File: config.mk
export PLATFORM = ihp-sg13g2
export DESIGN_NAME = cpu_controller_gen2_flat
export DESIGN_NICKNAME = d
export VERILOG_FILES = /design/src/rtl/cpu_controller_gen2_pkg.sv /design/src/rtl/cpu_controller_gen2_if.sv /design/src/rtl/cpu_controller_gen2_pc.sv /design/src/rtl/cpu_controller_gen2.sv /design/src/flat_wrapper.sv
export SDC_FILE = /design/constraint.sdc
export NUM_CORES = 1
export LEC_CHECK = 0
export ABC_AREA = 1
export BUFFER_PORTS_ARGS = -buffer_cell sg13g2_buf_2
export CORE_MARGIN = 25
export CORE_UTILIZATION = 52
export CTS_CLUSTER_DIAMETER = 60
export CTS_CLUSTER_SIZE = 8
export DETAILED_ROUTE_END_ITERATION = 6
export PLACE_DENSITY = 0.87
export SYNTH_ARGS = -nofsm -noshare
export SYNTH_HDL_FRONTEND = slang
export SYNTH_SLANG_ARGS = --single-unit
File: constraint.sdc
create_clock -name Clk -period 2.05 [get_ports Clk]
set_input_delay 0.205 -clock Clk [delete_from_list [all_inputs] [get_ports Clk]]
set_output_delay 0.205 -clock Clk [all_outputs]
set_load 0.01 [all_outputs]
File: src/rtl/cpu_controller_gen2_pkg.sv
// Shared definitions for the second-generation CPU control unit:
// FSM state codes, opcode values and ALU operation selects.
package cpu_ctrl_pkg;

  typedef enum logic [3:0] {
    ST_INIT   = 4'd0,
    ST_FETCH  = 4'd1,
    ST_DECODE = 4'd2,
    ST_LOAD_A = 4'd3,
    ST_LOAD_B = 4'd4,
    ST_STORE  = 4'd5,
    ST_ADD    = 4'd6,
    ST_SUB    = 4'd7,
    ST_JUMP   = 4'd8,
    ST_HALT   = 4'd9
  } state_t;

  localparam logic [3:0] OP_NOOP  = 4'd0;
  localparam logic [3:0] OP_STORE = 4'd1;
  localparam logic [3:0] OP_LOAD  = 4'd2;
  localparam logic [3:0] OP_ADD   = 4'd3;
  localparam logic [3:0] OP_SUB   = 4'd4;
  localparam logic [3:0] OP_HALT  = 4'd5;
  localparam logic [3:0] OP_JMP   = 4'd6;
  localparam logic [3:0] OP_JZ    = 4'd7;

  localparam logic [2:0] ALU_PASS = 3'd0;
  localparam logic [2:0] ALU_ADD  = 3'd1;
  localparam logic [2:0] ALU_SUB  = 3'd2;

endpackage

File: src/rtl/cpu_controller_gen2_if.sv
// Instruction-memory fetch bus: the controller requests an address and the
// memory answers with a one-cycle valid pulse carrying the instruction.
interface cpu_controller_gen2_if #(
  parameter int PC_W    = 7,
  parameter int INSTR_W = 16
);
  logic               IMem_Req;
  logic [PC_W-1:0]    IMem_Addr;
  logic               IMem_Valid;
  logic [INSTR_W-1:0] IMem_Data;

  modport master (
    output IMem_Req,
    output IMem_Addr,
    input  IMem_Valid,
    input  IMem_Data
  );

  modport slave (
    input  IMem_Req,
    input  IMem_Addr,
    output IMem_Valid,
    output IMem_Data
  );
endinterface

File: src/rtl/cpu_controller_gen2_pc.sv
// Program counter: synchronous clear, parallel load and increment,
// with clear taking priority over load and load over increment.
module cpu_pc #(
  parameter int PC_W = 7
) (
  input  logic            clk,
  input  logic            clr,
  input  logic            ld,
  input  logic            up,
  input  logic [PC_W-1:0] ld_val,
  output logic [PC_W-1:0] pc
);

  localparam logic [PC_W-1:0] ONE = {{(PC_W-1){1'b0}}, 1'b1};

  always_ff @(posedge clk) begin
    if (clr)
      pc <= '0;
    else if (ld)
      pc <= ld_val;
    else if (up)
      pc <= pc + ONE;
  end

endmodule

File: src/rtl/cpu_controller_gen2.sv
// Control unit for the 16-bit CPU: PC, instruction register and control FSM
// fetching over a variable-latency req/valid instruction bus.
module cpu_controller_gen2
  import cpu_ctrl_pkg::*;
#(
  parameter  int PC_W    = 7,
  parameter  int RF_AW   = 4,
  localparam int INSTR_W = 4 + 3*RF_AW,
  localparam int D_AW    = 2*RF_AW
) (
  input  logic               Clk,
  input  logic               Rst,
  cpu_controller_gen2_if.master imem,
  input  logic               ALU_Zero,
  output logic [PC_W-1:0]    PC_Out,
  output logic [INSTR_W-1:0] IR_Out,
  output logic [3:0]         State_Out,
  output logic [3:0]         NextState_Out,
  output logic [D_AW-1:0]    D_Addr,
  output logic               D_Wr,
  output logic               RF_s,
  output logic               RF_W_en,
  output logic [RF_AW-1:0]   RF_Ra_Addr,
  output logic [RF_AW-1:0]   RF_Rb_Addr,
  output logic [RF_AW-1:0]   RF_W_Addr,
  output logic [2:0]         ALU_s,
  output logic               Halted,
  output logic               Illegal_Op
);

  state_t             state_q, state_d;
  logic [INSTR_W-1:0] ir_q;
  logic               z_q;
  logic               illegal_q;

  logic               ir_ld, pc_up, pc_ld, z_ld, illegal_set;
  logic [PC_W-1:0]    pc_q, jmp_tgt;

  logic [3:0]         op;
  logic [RF_AW-1:0]   f2, f1, f0;
  logic [D_AW-1:0]    addr;

  assign op   = ir_q[INSTR_W-1 -: 4];
  assign f2   = ir_q[3*RF_AW-1 -: RF_AW];
  assign f1   = ir_q[2*RF_AW-1 -: RF_AW];
  assign f0   = ir_q[RF_AW-1:0];
  assign addr = {f2, f1};

  // Jump target is the address field truncated or zero-extended to the PC.
  generate
    if (PC_W <= D_AW) begin : g_tgt_trunc
      assign jmp_tgt = addr[PC_W-1:0];
    end else begin : g_tgt_ext
      assign jmp_tgt = {{(PC_W-D_AW){1'b0}}, addr};
    end
  endgenerate

  cpu_pc #(.PC_W(PC_W)) u_pc (
    .clk    (Clk),
    .clr    (Rst || (state_q == ST_INIT)),
    .ld     (pc_ld),
    .up     (pc_up),
    .ld_val (jmp_tgt),
    .pc     (pc_q)
  );

  always_ff @(posedge Clk) begin
    if (Rst) begin
      state_q   <= ST_INIT;
      ir_q      <= '0;
      z_q       <= 1'b0;
      illegal_q <= 1'b0;
    end else begin
      state_q <= state_d;
      if (ir_ld)       ir_q      <= imem.IMem_Data;
      if (z_ld)        z_q       <= ALU_Zero;
      if (illegal_set) illegal_q <= 1'b1;
    end
  end

  always_comb begin
    state_d        = state_q;
    ir_ld          = 1'b0;
    pc_up          = 1'b0;
    pc_ld          = 1'b0;
    z_ld           = 1'b0;
    illegal_set    = 1'b0;
    imem.IMem_Req  = 1'b0;
    D_Addr         = '0;
    D_Wr           = 1'b0;
    RF_s           = 1'b0;
    RF_W_en        = 1'b0;
    RF_Ra_Addr     = '0;
    RF_Rb_Addr     = '0;
    RF_W_Addr      = '0;
    ALU_s          = ALU_PASS;
    Halted         = 1'b0;

    case (state_q)
      ST_INIT: state_d = ST_FETCH;
      ST_FETCH: begin
        imem.IMem_Req = 1'b1;
        if (imem.IMem_Valid) begin
          ir_ld   = 1'b1;
          pc_up   = 1'b1;
          state_d = ST_DECODE;
        end
      end
      ST_DECODE: begin
        case (op)
          OP_NOOP:  state_d = ST_FETCH;
          OP_STORE: state_d = ST_STORE;
          OP_LOAD:  state_d = ST_LOAD_A;
          OP_ADD:   state_d = ST_ADD;
          OP_SUB:   state_d = ST_SUB;
          OP_HALT:  state_d = ST_HALT;
          OP_JMP:   state_d = ST_JUMP;
          OP_JZ:    state_d = z_q ? ST_JUMP : ST_FETCH;
          default: begin
            illegal_set = 1'b1;
            state_d     = ST_FETCH;
          end
        endcase
      end
      // LOAD_A gives the synchronous data memory a cycle before the write.
      ST_LOAD_A, ST_LOAD_B: begin
        D_Addr    = addr;
        RF_s      = 1'b1;
        RF_W_Addr = f0;
        RF_W_en   = (state_q == ST_LOAD_B);
        state_d   = (state_q == ST_LOAD_A) ? ST_LOAD_B : ST_FETCH;
      end
      ST_STORE: begin
        D_Addr     = addr;
        RF_Ra_Addr = f0;
        D_Wr       = 1'b1;
        state_d    = ST_FETCH;
      end
      ST_ADD, ST_SUB: begin
        RF_Ra_Addr = f2;
        RF_Rb_Addr = f1;
        RF_W_Addr  = f0;
        RF_W_en    = 1'b1;
        ALU_s      = (state_q == ST_ADD) ? ALU_ADD : ALU_SUB;
        z_ld       = 1'b1;
        state_d    = ST_FETCH;
      end
      ST_JUMP: begin
        pc_ld   = 1'b1;
        state_d = ST_FETCH;
      end
      ST_HALT: Halted = 1'b1;
      default: state_d = ST_INIT;
    endcase
  end

  assign imem.IMem_Addr = pc_q;
  assign PC_Out         = pc_q;
  assign IR_Out         = ir_q;
  assign State_Out      = state_q;
  assign NextState_Out  = state_d;
  assign Illegal_Op     = illegal_q;

endmodule
File: src/flat_wrapper.sv
// flat-port wrapper written by rule: the top's interface ports become plain ports
module cpu_controller_gen2_flat import cpu_ctrl_pkg::*;
#(
  parameter  int PC_W    = 7,
  parameter  int RF_AW   = 4,
  localparam int INSTR_W = 4 + 3*RF_AW,
  localparam int D_AW    = 2*RF_AW
)
  (Clk, Rst, ALU_Zero, PC_Out, IR_Out, State_Out, NextState_Out, D_Addr, D_Wr, RF_s, RF_W_en, RF_Ra_Addr, RF_Rb_Addr, RF_W_Addr, ALU_s, Halted, Illegal_Op, imem_IMem_Req, imem_IMem_Addr, imem_IMem_Valid, imem_IMem_Data);
  cpu_controller_gen2_if #(.PC_W(PC_W)) imem_i ();
  input  logic Clk;
  input  logic Rst;
  input  logic ALU_Zero;
  output logic [PC_W-1:0] PC_Out;
  output logic [INSTR_W-1:0] IR_Out;
  output logic [3:0] State_Out;
  output logic [3:0] NextState_Out;
  output logic [D_AW-1:0] D_Addr;
  output logic D_Wr;
  output logic RF_s;
  output logic RF_W_en;
  output logic [RF_AW-1:0] RF_Ra_Addr;
  output logic [RF_AW-1:0] RF_Rb_Addr;
  output logic [RF_AW-1:0] RF_W_Addr;
  output logic [2:0] ALU_s;
  output logic Halted;
  output logic Illegal_Op;
  output wire logic [$bits(imem_i.IMem_Req)-1:0] imem_IMem_Req;
  output wire logic [$bits(imem_i.IMem_Addr)-1:0] imem_IMem_Addr;
  input wire logic [$bits(imem_i.IMem_Valid)-1:0] imem_IMem_Valid;
  input wire logic [$bits(imem_i.IMem_Data)-1:0] imem_IMem_Data;
  assign imem_IMem_Req = imem_i.IMem_Req;
  assign imem_IMem_Addr = imem_i.IMem_Addr;
  assign imem_i.IMem_Valid = imem_IMem_Valid;
  assign imem_i.IMem_Data = imem_IMem_Data;
  cpu_controller_gen2 #(.PC_W(PC_W), .RF_AW(RF_AW)) u_core (.Clk(Clk), .Rst(Rst), .imem(imem_i), .ALU_Zero(ALU_Zero), .PC_Out(PC_Out), .IR_Out(IR_Out), .State_Out(State_Out), .NextState_Out(NextState_Out), .D_Addr(D_Addr), .D_Wr(D_Wr), .RF_s(RF_s), .RF_W_en(RF_W_en), .RF_Ra_Addr(RF_Ra_Addr), .RF_Rb_Addr(RF_Rb_Addr), .RF_W_Addr(RF_W_Addr), .ALU_s(ALU_s), .Halted(Halted), .Illegal_Op(Illegal_Op));
endmodule
==> results of run 1 <==
-- registers in the layout (all words and copies together) (netlist names) --
name	cells
u_core.State_Out	4
u_core.IR_Out	16
u_core.z_q	1
u_core.u_pc.pc	7
u_core.Illegal_Op	1
-- logic make-up (layout without fill, tap and decap cells) --
| group | after synthesis | in the layout |
|---|---|---|
| compound gates | 64 | 64 |
| xor+xnor | 2 | 2 |
| buf+inv | 50 | 142 |
| flops | 29 | 29 |
| other cells | 2 | 30 |
| simple gates | 78 | 78 |
-- layout make-up --
cell class / instances / area [µm²]
Sequential cell: 29 / 1420
Fill cell: 272 / 1340
Multi-Input combinational cell: 144 / 1250
Timing Repair Buffer: 93 / 829
Tie cell: 30 / 218
Inverter: 37 / 214
Clock buffer: 9 / 131
Clock inverter: 3 / 16.3
-- cells in the final DEF, fill, tap and decap left out --
| cell | synthesis | routed |
|---|---|---|
| nand2_2 | 1 | 1 |
| tiehi | 1 | 29 |
| buf_1 | 9 | 8 |
| nor3_1 | 2 | 2 |
| nor2_2 | 4 | 4 |
| inv_2 | 1 | 1 |
| xnor2_1 | 2 | 2 |
| dfrbpq_1 | 29 | 29 |
| o21ai_1 | 29 | 29 |
| a21oi_1 | 33 | 33 |
| nor2b_2 | 2 | 2 |
| a21o_1 | 2 | 2 |
| inv_1 | 34 | 37 |
| nor4_1 | 1 | 1 |
| nor2_1 | 30 | 30 |
| nor2b_1 | 4 | 4 |
| inv_4 | 2 | 2 |
| nand4_1 | 2 | 2 |
| buf_4 | 3 | 9 |
| buf_2 | 1 | 85 |
| nand2_1 | 25 | 25 |
| tielo | 1 | 1 |
| nand3_1 | 4 | 4 |
| nand2b_1 | 3 | 3 |
-- worst max path at each step --
stage	start	end	depth (start not counted)
2_1_floorplan	u_core.State_Out[3]	D_Addr[0]	7
3_3_place_gp	u_core.State_Out[0]	u_core.IR_Out[9]	7
3_5_place_dp	u_core.State_Out[0]	u_core.IR_Out[9]	7
4_1_cts	u_core.State_Out[3]	D_Addr[3]	8
5_1_grt	u_core.State_Out[3]	D_Addr[0]	8
6_report	u_core.State_Out[0]	NextState_Out[1]	6
-- where the power goes --
| part | switching, W | internal (W) |
|---|---|---|
| Sequential | 0.0000185 | 0.000807 |
| Combinational | 0.000100 | 0.0000617 |
| Clock | 0.000136 | 0.000164 |
| Total | 0.000255 | 0.00103 |
-- metrics by stage --
step	worst slack [ps]	instances	util, %	instance area, µm²	hold slack [ps]
floorplan	1000	253	-	3220	258
global route	382	345	75.3	4080	129
finish	567	345	75.3	4080	148
CTS	536	345	75.3	4080	138
detailed placement	721	333	72.6	3930	278
global placement	788	333	72.6	3930	270
-- metal layers --
layer   up-vias  share of wire (%)  track usage (%)
Metal1      944                  -                -
Metal2      755                 54             18.2
Metal3       35                 43             10.8
Metal4        0                2.3            0.322
Metal5        -                  0                0
-- critical path: stages, from the launching register on --
cell and delay, ps:
dfrbpq_1 270, inv_4 50, nor2_2 90, nand3_1 280, buf_1 210, nand2_1 60, buf_2 90
-- cell usage after synthesis (all sizes together) --
master  count  area [µm²]
nor2       34         261
o21ai      29         263
buf        13         118
tielo       1        7.26
a21o        2        25.4
nand2      26         192
nor4        1        10.9
nor2b       6        61.7
nand3       4        36.3
nor3        2        18.1
tiehi       1        7.26
a21oi      33         299
nand4       2        21.8
dfrbpq     29        1420
nand2b      3        27.2
inv        37         214
xnor2       2        29.0
==> reports/metrics.yaml, run 1 <==
status: "finished, final reports clean"
fmax_ghz: 0.674
wl_metal2_um: 4360
dieArea_um2: 15900
cts.clk_slew.worst_paths_ps: 40
tightest_slew_ps: 366
tns_ps: 0
timing.rr.end: "u_core.IR_Out[9]"
total_power_w: 0.00129
globalRouteTotalUtil_pct: 7.12
peakVddDrop_mv: 4.92
period_needed_ps: 1480
synthMuxAreaShare_pct: 0
fp.dieH_um: 126
rows: 19
skew_ps: 2.92
ant_nets: 0
cp_max_fo: 8
reg2reg_depth: 7
gp_congestion: 0.560
yosysUniqueCellTypes: 24
grt_pass1_vias: 1733
route.detailed.drc: 0
hold_violations: 0
cts-root-buf: "buf_4"
power_density_nw_per_um2: 316
antenna_found_initial: 0
viasPerCell: 5.03
cts_max_level: 3
drive_gt1_share_pct: 30.1
post_cts_resized: 0
hp-class: "input port to flip-flop"
hold_path.startpoint: "Rst"
synth_simple_gate_area_share_pct: 20.9
synth_compound_area_share_pct: 19.5
start_util_pct: 55.7
overflow: 0
crit_required_ps: 1850
hpwl_um: 6740
relSlewSlack_pct: 85.4
synthXorXnorAreaFrac_pct: 0.963
synth_cells: 225
first_iter_violations: 155
wl_per_cell_um: 23.2
p_leak_nw: 105
syn_area_per_cell_um2: 13.4
nets: 364
yosysSeqAreaShare_pct: 47.1
drv_slew: 0
end_kind: "primary output"
port_buffers: 85
wl_metal3_um: 3470
path_class: "flip-flop to primary output"
ioPinCount: 87
grt_max_degree: 9
drv_fanout: 0
diodes: 0
worst_setup_path_start_kind: "flip-flop"
yosys_warnings: 1
core_um2: 5410
die_x_um: 126
vias: 1734
metal4_length_um: 185
setup_viol: 0
reg2reg_slack_ps: 690
insertion_delay_ps: 220
routed_wl_um: 8010
clkSinkCount: 29
fin_crit_sh_pct: 72.4
firstDrtPassIters: 4
min_to: "u_core.State_Out[1]"
synth_seq_cells: 29
holdPathStages: 2
areaGrowthSynthToFinish_pct: 35.2
nWellTaps: 0
synth_comb_area_leader: "simple AND/OR/NAND/NOR gates"
cts_setup_buffers: 0
cp.arrival_ps: 1280
r2r-start: "u_core.State_Out[0]"
max_cap_violations: 0
grt_first_pass_wirelength_um: 12100
rsz0062_at_grt: "false"
cts_tree: "built"
synth_area_um2: 3010
ctsLongestPathBuffers: 2
cts_inserted_buffers: 9
hold_buffers: 0
No activity file was read; power rests on OpenSTA's default activity.
==> inputs of run 2 (changes only) <==
--- a/config.mk
+++ b/config.mk
@@ -5,14 +5,14 @@
 export SDC_FILE = /design/constraint.sdc
 export NUM_CORES = 1
 export LEC_CHECK = 0
-export ABC_AREA = 1
+export ABC_AREA = 0
 export BUFFER_PORTS_ARGS = -buffer_cell sg13g2_buf_2
 export CORE_MARGIN = 25
-export CORE_UTILIZATION = 52
+export CORE_UTILIZATION = 49
 export CTS_CLUSTER_DIAMETER = 60
 export CTS_CLUSTER_SIZE = 8
 export DETAILED_ROUTE_END_ITERATION = 6
-export PLACE_DENSITY = 0.87
+export PLACE_DENSITY = 0.81
 export SYNTH_ARGS = -nofsm -noshare
 export SYNTH_HDL_FRONTEND = slang
 export SYNTH_SLANG_ARGS = --single-unit
==> constraint.sdc (replaced) <==
create_clock -name Clk -period 1.4 [get_ports Clk]
set_input_delay 0.14 -clock Clk [delete_from_list [all_inputs] [get_ports Clk]]
set_output_delay 0.14 -clock Clk [all_outputs]
set_load 0.01 [all_outputs]
==> run 2 against run 1 <==
  * Clock skew up 3.3 ps
  * Final cell count down 2.6%
  * Synthesized cell count down 4.4%
  * Hold slack worse by 61 ps
  * Power up 38%
  * Combinational power down 3%
  * First-iteration DRC count down 47%
  * Wire length up 1.7%
  * Critical path depth unchanged
  * Die area up 8.0%
  * Largest cell class is now multi-input combinational cells
==> reports/metrics.yaml, run 2 <==
cp_num_buf_inv: 2
status: "finished, final reports clean"
max_cap_violations: 0
reg2reg_slack_ps: 250
ctsLongestPathBuffers: 2
vias: 1733
drv_fanout: 0
worst_setup_path_start_kind: "flip-flop"
start_util_pct: 50.6
die_x_um: 131
p_leak_nw: 153
reg2reg_depth: 6
cts_tree: "built"
yosysTopAreaCell: "dfrbpq_1"
synth_simple_gate_area_share_pct: 28.0
synth_area_um2: 3220
rows: 21
yosys_most_used_dff: "dfrbpq_1"
route.detailed.drc: 0
core_um2: 6360
yosysUniqueCellTypes: 33
layout_common_cells: "buf_2, nand2_1, dfrbpq_1, tiehi, a21oi_1"
worst_path_most_repeated_cell: "and2_1"
end_kind: "primary output"
dieArea_um2: 17200
power_density_nw_per_um2: 424
viasPerCell: 5.16
synth.most_common_cell: "nand2_1"
hp-class: "input port to flip-flop"
path_class: "flip-flop to primary output"
firstDrtPassIters: 4
clkSinkCount: 29
hold_buffers: 0
areaGrowthSynthToFinish_pct: 30.6
crit_chain: "buf_1 -> and2_1 -> mux2_1 -> a21o_2 -> and2_1 -> buf_2"
slowest_delay_ps: 250
cts.clk_slew.worst_paths_ps: 40
r2r-start: "u_core.State_Out[3]"
layout.area.seq_um2: 1420
wl_per_cell_um: 24.3
crit_required_ps: 1260
critPathLaunch: "u_core.State_Out[0]"
antenna_found_initial: 0
period_needed_ps: 1300
fp.dieH_um: 131
peakVddDrop_mv: 3.47
insertion_delay_ps: 220
overflow: 0
hold_violations: 0
grt_first_pass_wirelength_um: 12200
synthXorXnorAreaFrac_pct: 1.80
cts_max_level: 3
diodes: 0
tightest_slew_ps: 276
syn_area_per_cell_um2: 15.0
yosys_warnings: 1
ant_nets: 0
timing.rr.end: "u_core.IR_Out[1]"
cts-root-buf: "buf_4"
synth_comb_area_leader: "simple AND/OR/NAND/NOR gates"
finish.utilization_pct: 66.0
yosysSeqAreaShare_pct: 44.1
drive_gt1_share_pct: 32.4
crit_slowest_cell: "dfrbpq_1"
cp.arrival_ps: 1160
setup_viol: 0
synth_compound_area_share_pct: 14.8
port_buffers: 85
routed_wl_um: 8150
synth_seq_cells: 29
final_common_cell: "buf_2"
grt_max_degree: 9
drv_slew: 0
rsz0062_at_grt: "false"
crit_family: "flip-flops"
first_iter_violations: 82
nWellTaps: 0
fmax_ghz: 0.767
hpwl_um: 6770
yosysTopAreaCellShare_pct: 44.1
globalRouteTotalUtil_pct: 6.46
synth_cells: 215
fin_crit_sh_pct: 93.2
cts_inserted_buffers: 9
nets: 355
cp_max_fo: 8
endpoint: "D_Addr[5]"
fill_cells: 354
gp_congestion: 0.575
whs_ps: 87.1
skew_ps: 6.26
tns_ps: 0
grt_pass1_vias: 1809
synthTopCellsByArea: "dfrbpq_1, nand2_1, a21oi_1"
largest_reg_flops: 16
crit_cells: 6
relSlewSlack_pct: 89.0
synth_common_cells: "nand2_1, dfrbpq_1, a21oi_1"
holdPathStages: 3
ioPinCount: 87
synthMuxAreaShare_pct: 1.13
multi_input_area_um2: 1480
total_power_w: 0.00178
[run 2: cell count changes after synthesis, sizes merged, moves of 4 or more]
cell,change
buf,+7
a22oi,+5
a21oi,-5
nand2,+12
inv,-28
nor2,-22
o21ai,-18
and2,+19
nor3,+4
[run 2: layout make-up]
cell class              instances  area share (%)
clock inverters                 3           0.389
inverters                       9            1.17
flip-flops and latches         29            33.8
clock buffers                   9            3.11
repair buffers                101            21.2
multi-input cells             155            35.1
tie cells                      30            5.18
[run 2: what timing repair did]
item | in CTS | in global routing
endpoints found under the setup margin | 8 | 16
resized for setup | 1 | 2
setup buffers | 0 | 1
pin swaps | 0 | 1
[run 2: per-layer routing]
layer   wire length [µm]  share of wire [%]  GRT usage (%)  up-vias
Metal1                 -                  -              -      946
Metal2              4430                 54           16.4      765
Metal3              3620                 44           10.2       22
Metal4               110                1.3              0        0
Metal5                 0                  0              0        -
[run 2: worst min path at each step]
stage	startpoint	endpoint	slack (ps)
floorplan	imem_IMem_Data[14]	u_core.IR_Out[14]	240
global placement	u_core.Illegal_Op	u_core.Illegal_Op	290
detailed placement	u_core.Illegal_Op	u_core.Illegal_Op	300
CTS	imem_IMem_Data[0]	u_core.IR_Out[0]	80
global route	imem_IMem_Data[3]	u_core.IR_Out[3]	70
finish	imem_IMem_Data[3]	u_core.IR_Out[3]	90
[run 2: cell families (layout without fill, tap and decap cells)]
| family | count (synthesis) | in the layout |
|---|---|---|
| xor gates and xnor gates | 4 | 4 |
| muxes | 2 | 2 |
| AOI/OAI and AO/OA | 49 | 49 |
| other | 2 | 30 |
| DFF | 29 | 29 |
| and+or+nand+nor | 100 | 100 |
| buffers and inverters | 29 | 122 |
[run 2: power by group]
part	total (W)	internal (W)	switching, W
registers	0.00118	0.00115	0.0000226
logic	0.000157	0.0000657	0.0000913
clock network	0.000449	0.000241	0.000208
total	0.00178	0.00146	0.000322
[run 2: metrics by stage]
step	std cells	cell area [µm²]	setup slack, ps
after floorplan	243	3420	385
after global placement	323	4040	282
after detailed placement	323	4040	240
after CTS	335	4190	36.4
after global routing	336	4200	3.95
final	336	4200	95.8
[run 2: tightest hold or removal path, delay by kind of cell]
kind	cells	cell delay (ps)
compound gates	1	50
buf+inv	1	60
simple gates	1	30
==> inputs of run 3 (changes only) <==
--- a/config.mk
+++ b/config.mk
@@ -13,6 +13,7 @@
 export CTS_CLUSTER_SIZE = 8
 export DETAILED_ROUTE_END_ITERATION = 6
 export PLACE_DENSITY = 0.81
+export RECOVER_POWER = 25
 export SYNTH_ARGS = -nofsm -noshare
 export SYNTH_HDL_FRONTEND = slang
 export SYNTH_SLANG_ARGS = --single-unit
==> run 3 against run 2 <==
  * Non-clock buffer count is the same
  * Count of clock-buffer cells in the layout unchanged
  * Sequential cell count is the same
  * Core utilization fell by 0.63 points
  * Critical path depth unchanged
  * Register-to-register slack barely moved
==> reports/metrics.yaml, run 3 (same netlist as run 2, synthesis figures left out) <==
status: "finished, final reports clean"
rows: 21
vias: 1737
wl_metal2_um: 4440
crit_required_ps: 1260
cp.arrival_ps: 1160
core_um2: 6360
ant_nets: 0
fill_cells: 368
worst_setup_path_start_kind: "flip-flop"
nets: 355
seqPwrFrac_pct: 66.0
swShare_pct: 18.1
crit_chain: "buf_1 -> and2_1 -> mux2_1 -> a21o_2 -> and2_1 -> buf_2"
wl_per_cell_um: 24.2
nWellTaps: 0
tns_ps: 0
switching_power_w: 0.000323
tightest_slew_ps: 276
max_cap_violations: 0
start_util_pct: 50.6
layout_common_cells: "buf_2, nand2_1, buf_1, dfrbpq_1, tiehi"
final_common_cell: "buf_2"
cts-root-buf: "buf_4"
wl_metal3_um: 3600
cp_max_fo: 8
viasPerCell: 5.17
multi_input_area_um2: 1480
ioPinCount: 87
fmax_ghz: 0.767
gp_congestion: 0.575
cts_inserted_buffers: 9
fin_crit_sh_pct: 93.2
worst_path_most_repeated_cell: "and2_1"
dieArea_um2: 17200
placed_area_um2: 4040
first_iter_violations: 91
slowest_delay_ps: 250
crit_slowest_cell: "dfrbpq_1"
clkSinkCount: 29
largest_reg_flops: 16
cp_num_buf_inv: 2
route.detailed.drc: 0
power_density_nw_per_um2: 427
grt_pass1_vias: 1809
cts_tree: "built"
ctsLongestPathBuffers: 2
hpwl_um: 6770
diodes: 0
rsz0062_at_grt: "false"
overflow: 0
combPwrFrac_pct: 8.6
firstDrtPassIters: 4
cts.clk_slew.worst_paths_ps: 40
antenna_found_initial: 0
fin_area_um2: 4160
die_x_um: 131
port_buffers: 85
grt_first_pass_wirelength_um: 12200
drive_gt1_share_pct: 25.9
relSlewSlack_pct: 89.0
globalRouteTotalUtil_pct: 6.46
hold_violations: 0
metal4_length_um: 92
clkPwrFrac_pct: 25.3
p_int_w: 0.00146
peakVddDrop_mv: 3.47
drv_slew: 0
routed_wl_um: 8130
period_needed_ps: 1300
fp.dieH_um: 131
layout.area.seq_um2: 1420
end_kind: "primary output"
skew_ps: 4.77
p_leak_nw: 152
grt_max_degree: 9
setup_viol: 0
drv_fanout: 0
hp-class: "input port to flip-flop"
areaGrowthSynthToFinish_pct: 29.3
cts_max_level: 3
crit_family: "flip-flops"
path_class: "flip-flop to primary output"
insertion_delay_ps: 220
-- run 3: cell types whose count changed in the layout (fill, tap and decap cells not counted) --
cell   before  now
buf_1      13   35
buf_2      88   66
-- run 3: layout make-up --
cell class / instances / area share (%)
inverters: 9 / 1.18
multi-input cells: 155 / 35.4
repair buffers: 101 / 20.5
flip-flops and latches: 29 / 34.1
tie cells: 30 / 5.23
clock inverters: 3 / 0.392
clock buffers: 9 / 3.14
-- run 3: worst reg2reg max path: cells and delay by family, from the launching register on --
| family | cells | stage delay [ps] |
|---|---|---|
| simple gates | 3 | 420 |
| buf+inv | 2 | 300 |
| compound gates | 1 | 70 |
| flops | 1 | 230 |
-- run 3: per-layer routing --
layer | up-vias | GRT usage [%] | part of all wire, %
Metal1 | 947 | - | -
Metal5 | - | 0 | 0
Metal3 | 23 | 10.2 | 44
Metal4 | 0 | 0 | 1.1
Metal2 | 767 | 16.4 | 55
-- run 3: repair_timing --
item | in CTS | in global routing
setup buffers | 0 | 1
setup endpoints to repair | 8 | 16
gates resized for setup | 1 | 2
hold buffers | 0 | 0
pin swaps | 0 | 1
-- run 3: power groups by stage --
| stage | combinational, W | sequential (W) | clock [W] |
|---|---|---|---|
| after floorplan | 0.000101 | 0.00119 | 0 |
| after global placement | 0.000155 | 0.00119 | 0 |
| after detailed placement | 0.000156 | 0.00119 | 0 |
| after CTS | 0.000157 | 0.00117 | 0.000458 |
| after global routing | 0.000173 | 0.00118 | 0.000491 |
| final | 0.000154 | 0.00117 | 0.000450 |
-- run 3: final timing paths --
path                             from                end  slack (ps)  depth (start not counted)
setup / recovery  u_core.State_Out[0]          D_Addr[5]         100                          6
hold / removal      imem_IMem_Data[3]   u_core.IR_Out[3]          90                          3
setup reg to reg  u_core.State_Out[3]   u_core.IR_Out[1]         250                          6
hold reg to reg     u_core.Illegal_Op  u_core.Illegal_Op         300                          2
-- run 3: per-stage QoR --
stage / std cells / hold slack (ps) / total power (W) / util, % / worst slack (ps)
finish: 336 / 87.1 / 0.00178 / 65.4 / 95.9
global route: 336 / 70.6 / 0.00184 / 65.4 / 3.95
CTS: 335 / 79.0 / 0.00179 / 65.8 / 36.4
detailed placement: 323 / 296 / 0.00134 / 63.5 / 240
global placement: 323 / 290 / 0.00134 / 63.5 / 282
floorplan: 243 / 243 / 0.00129 / - / 385
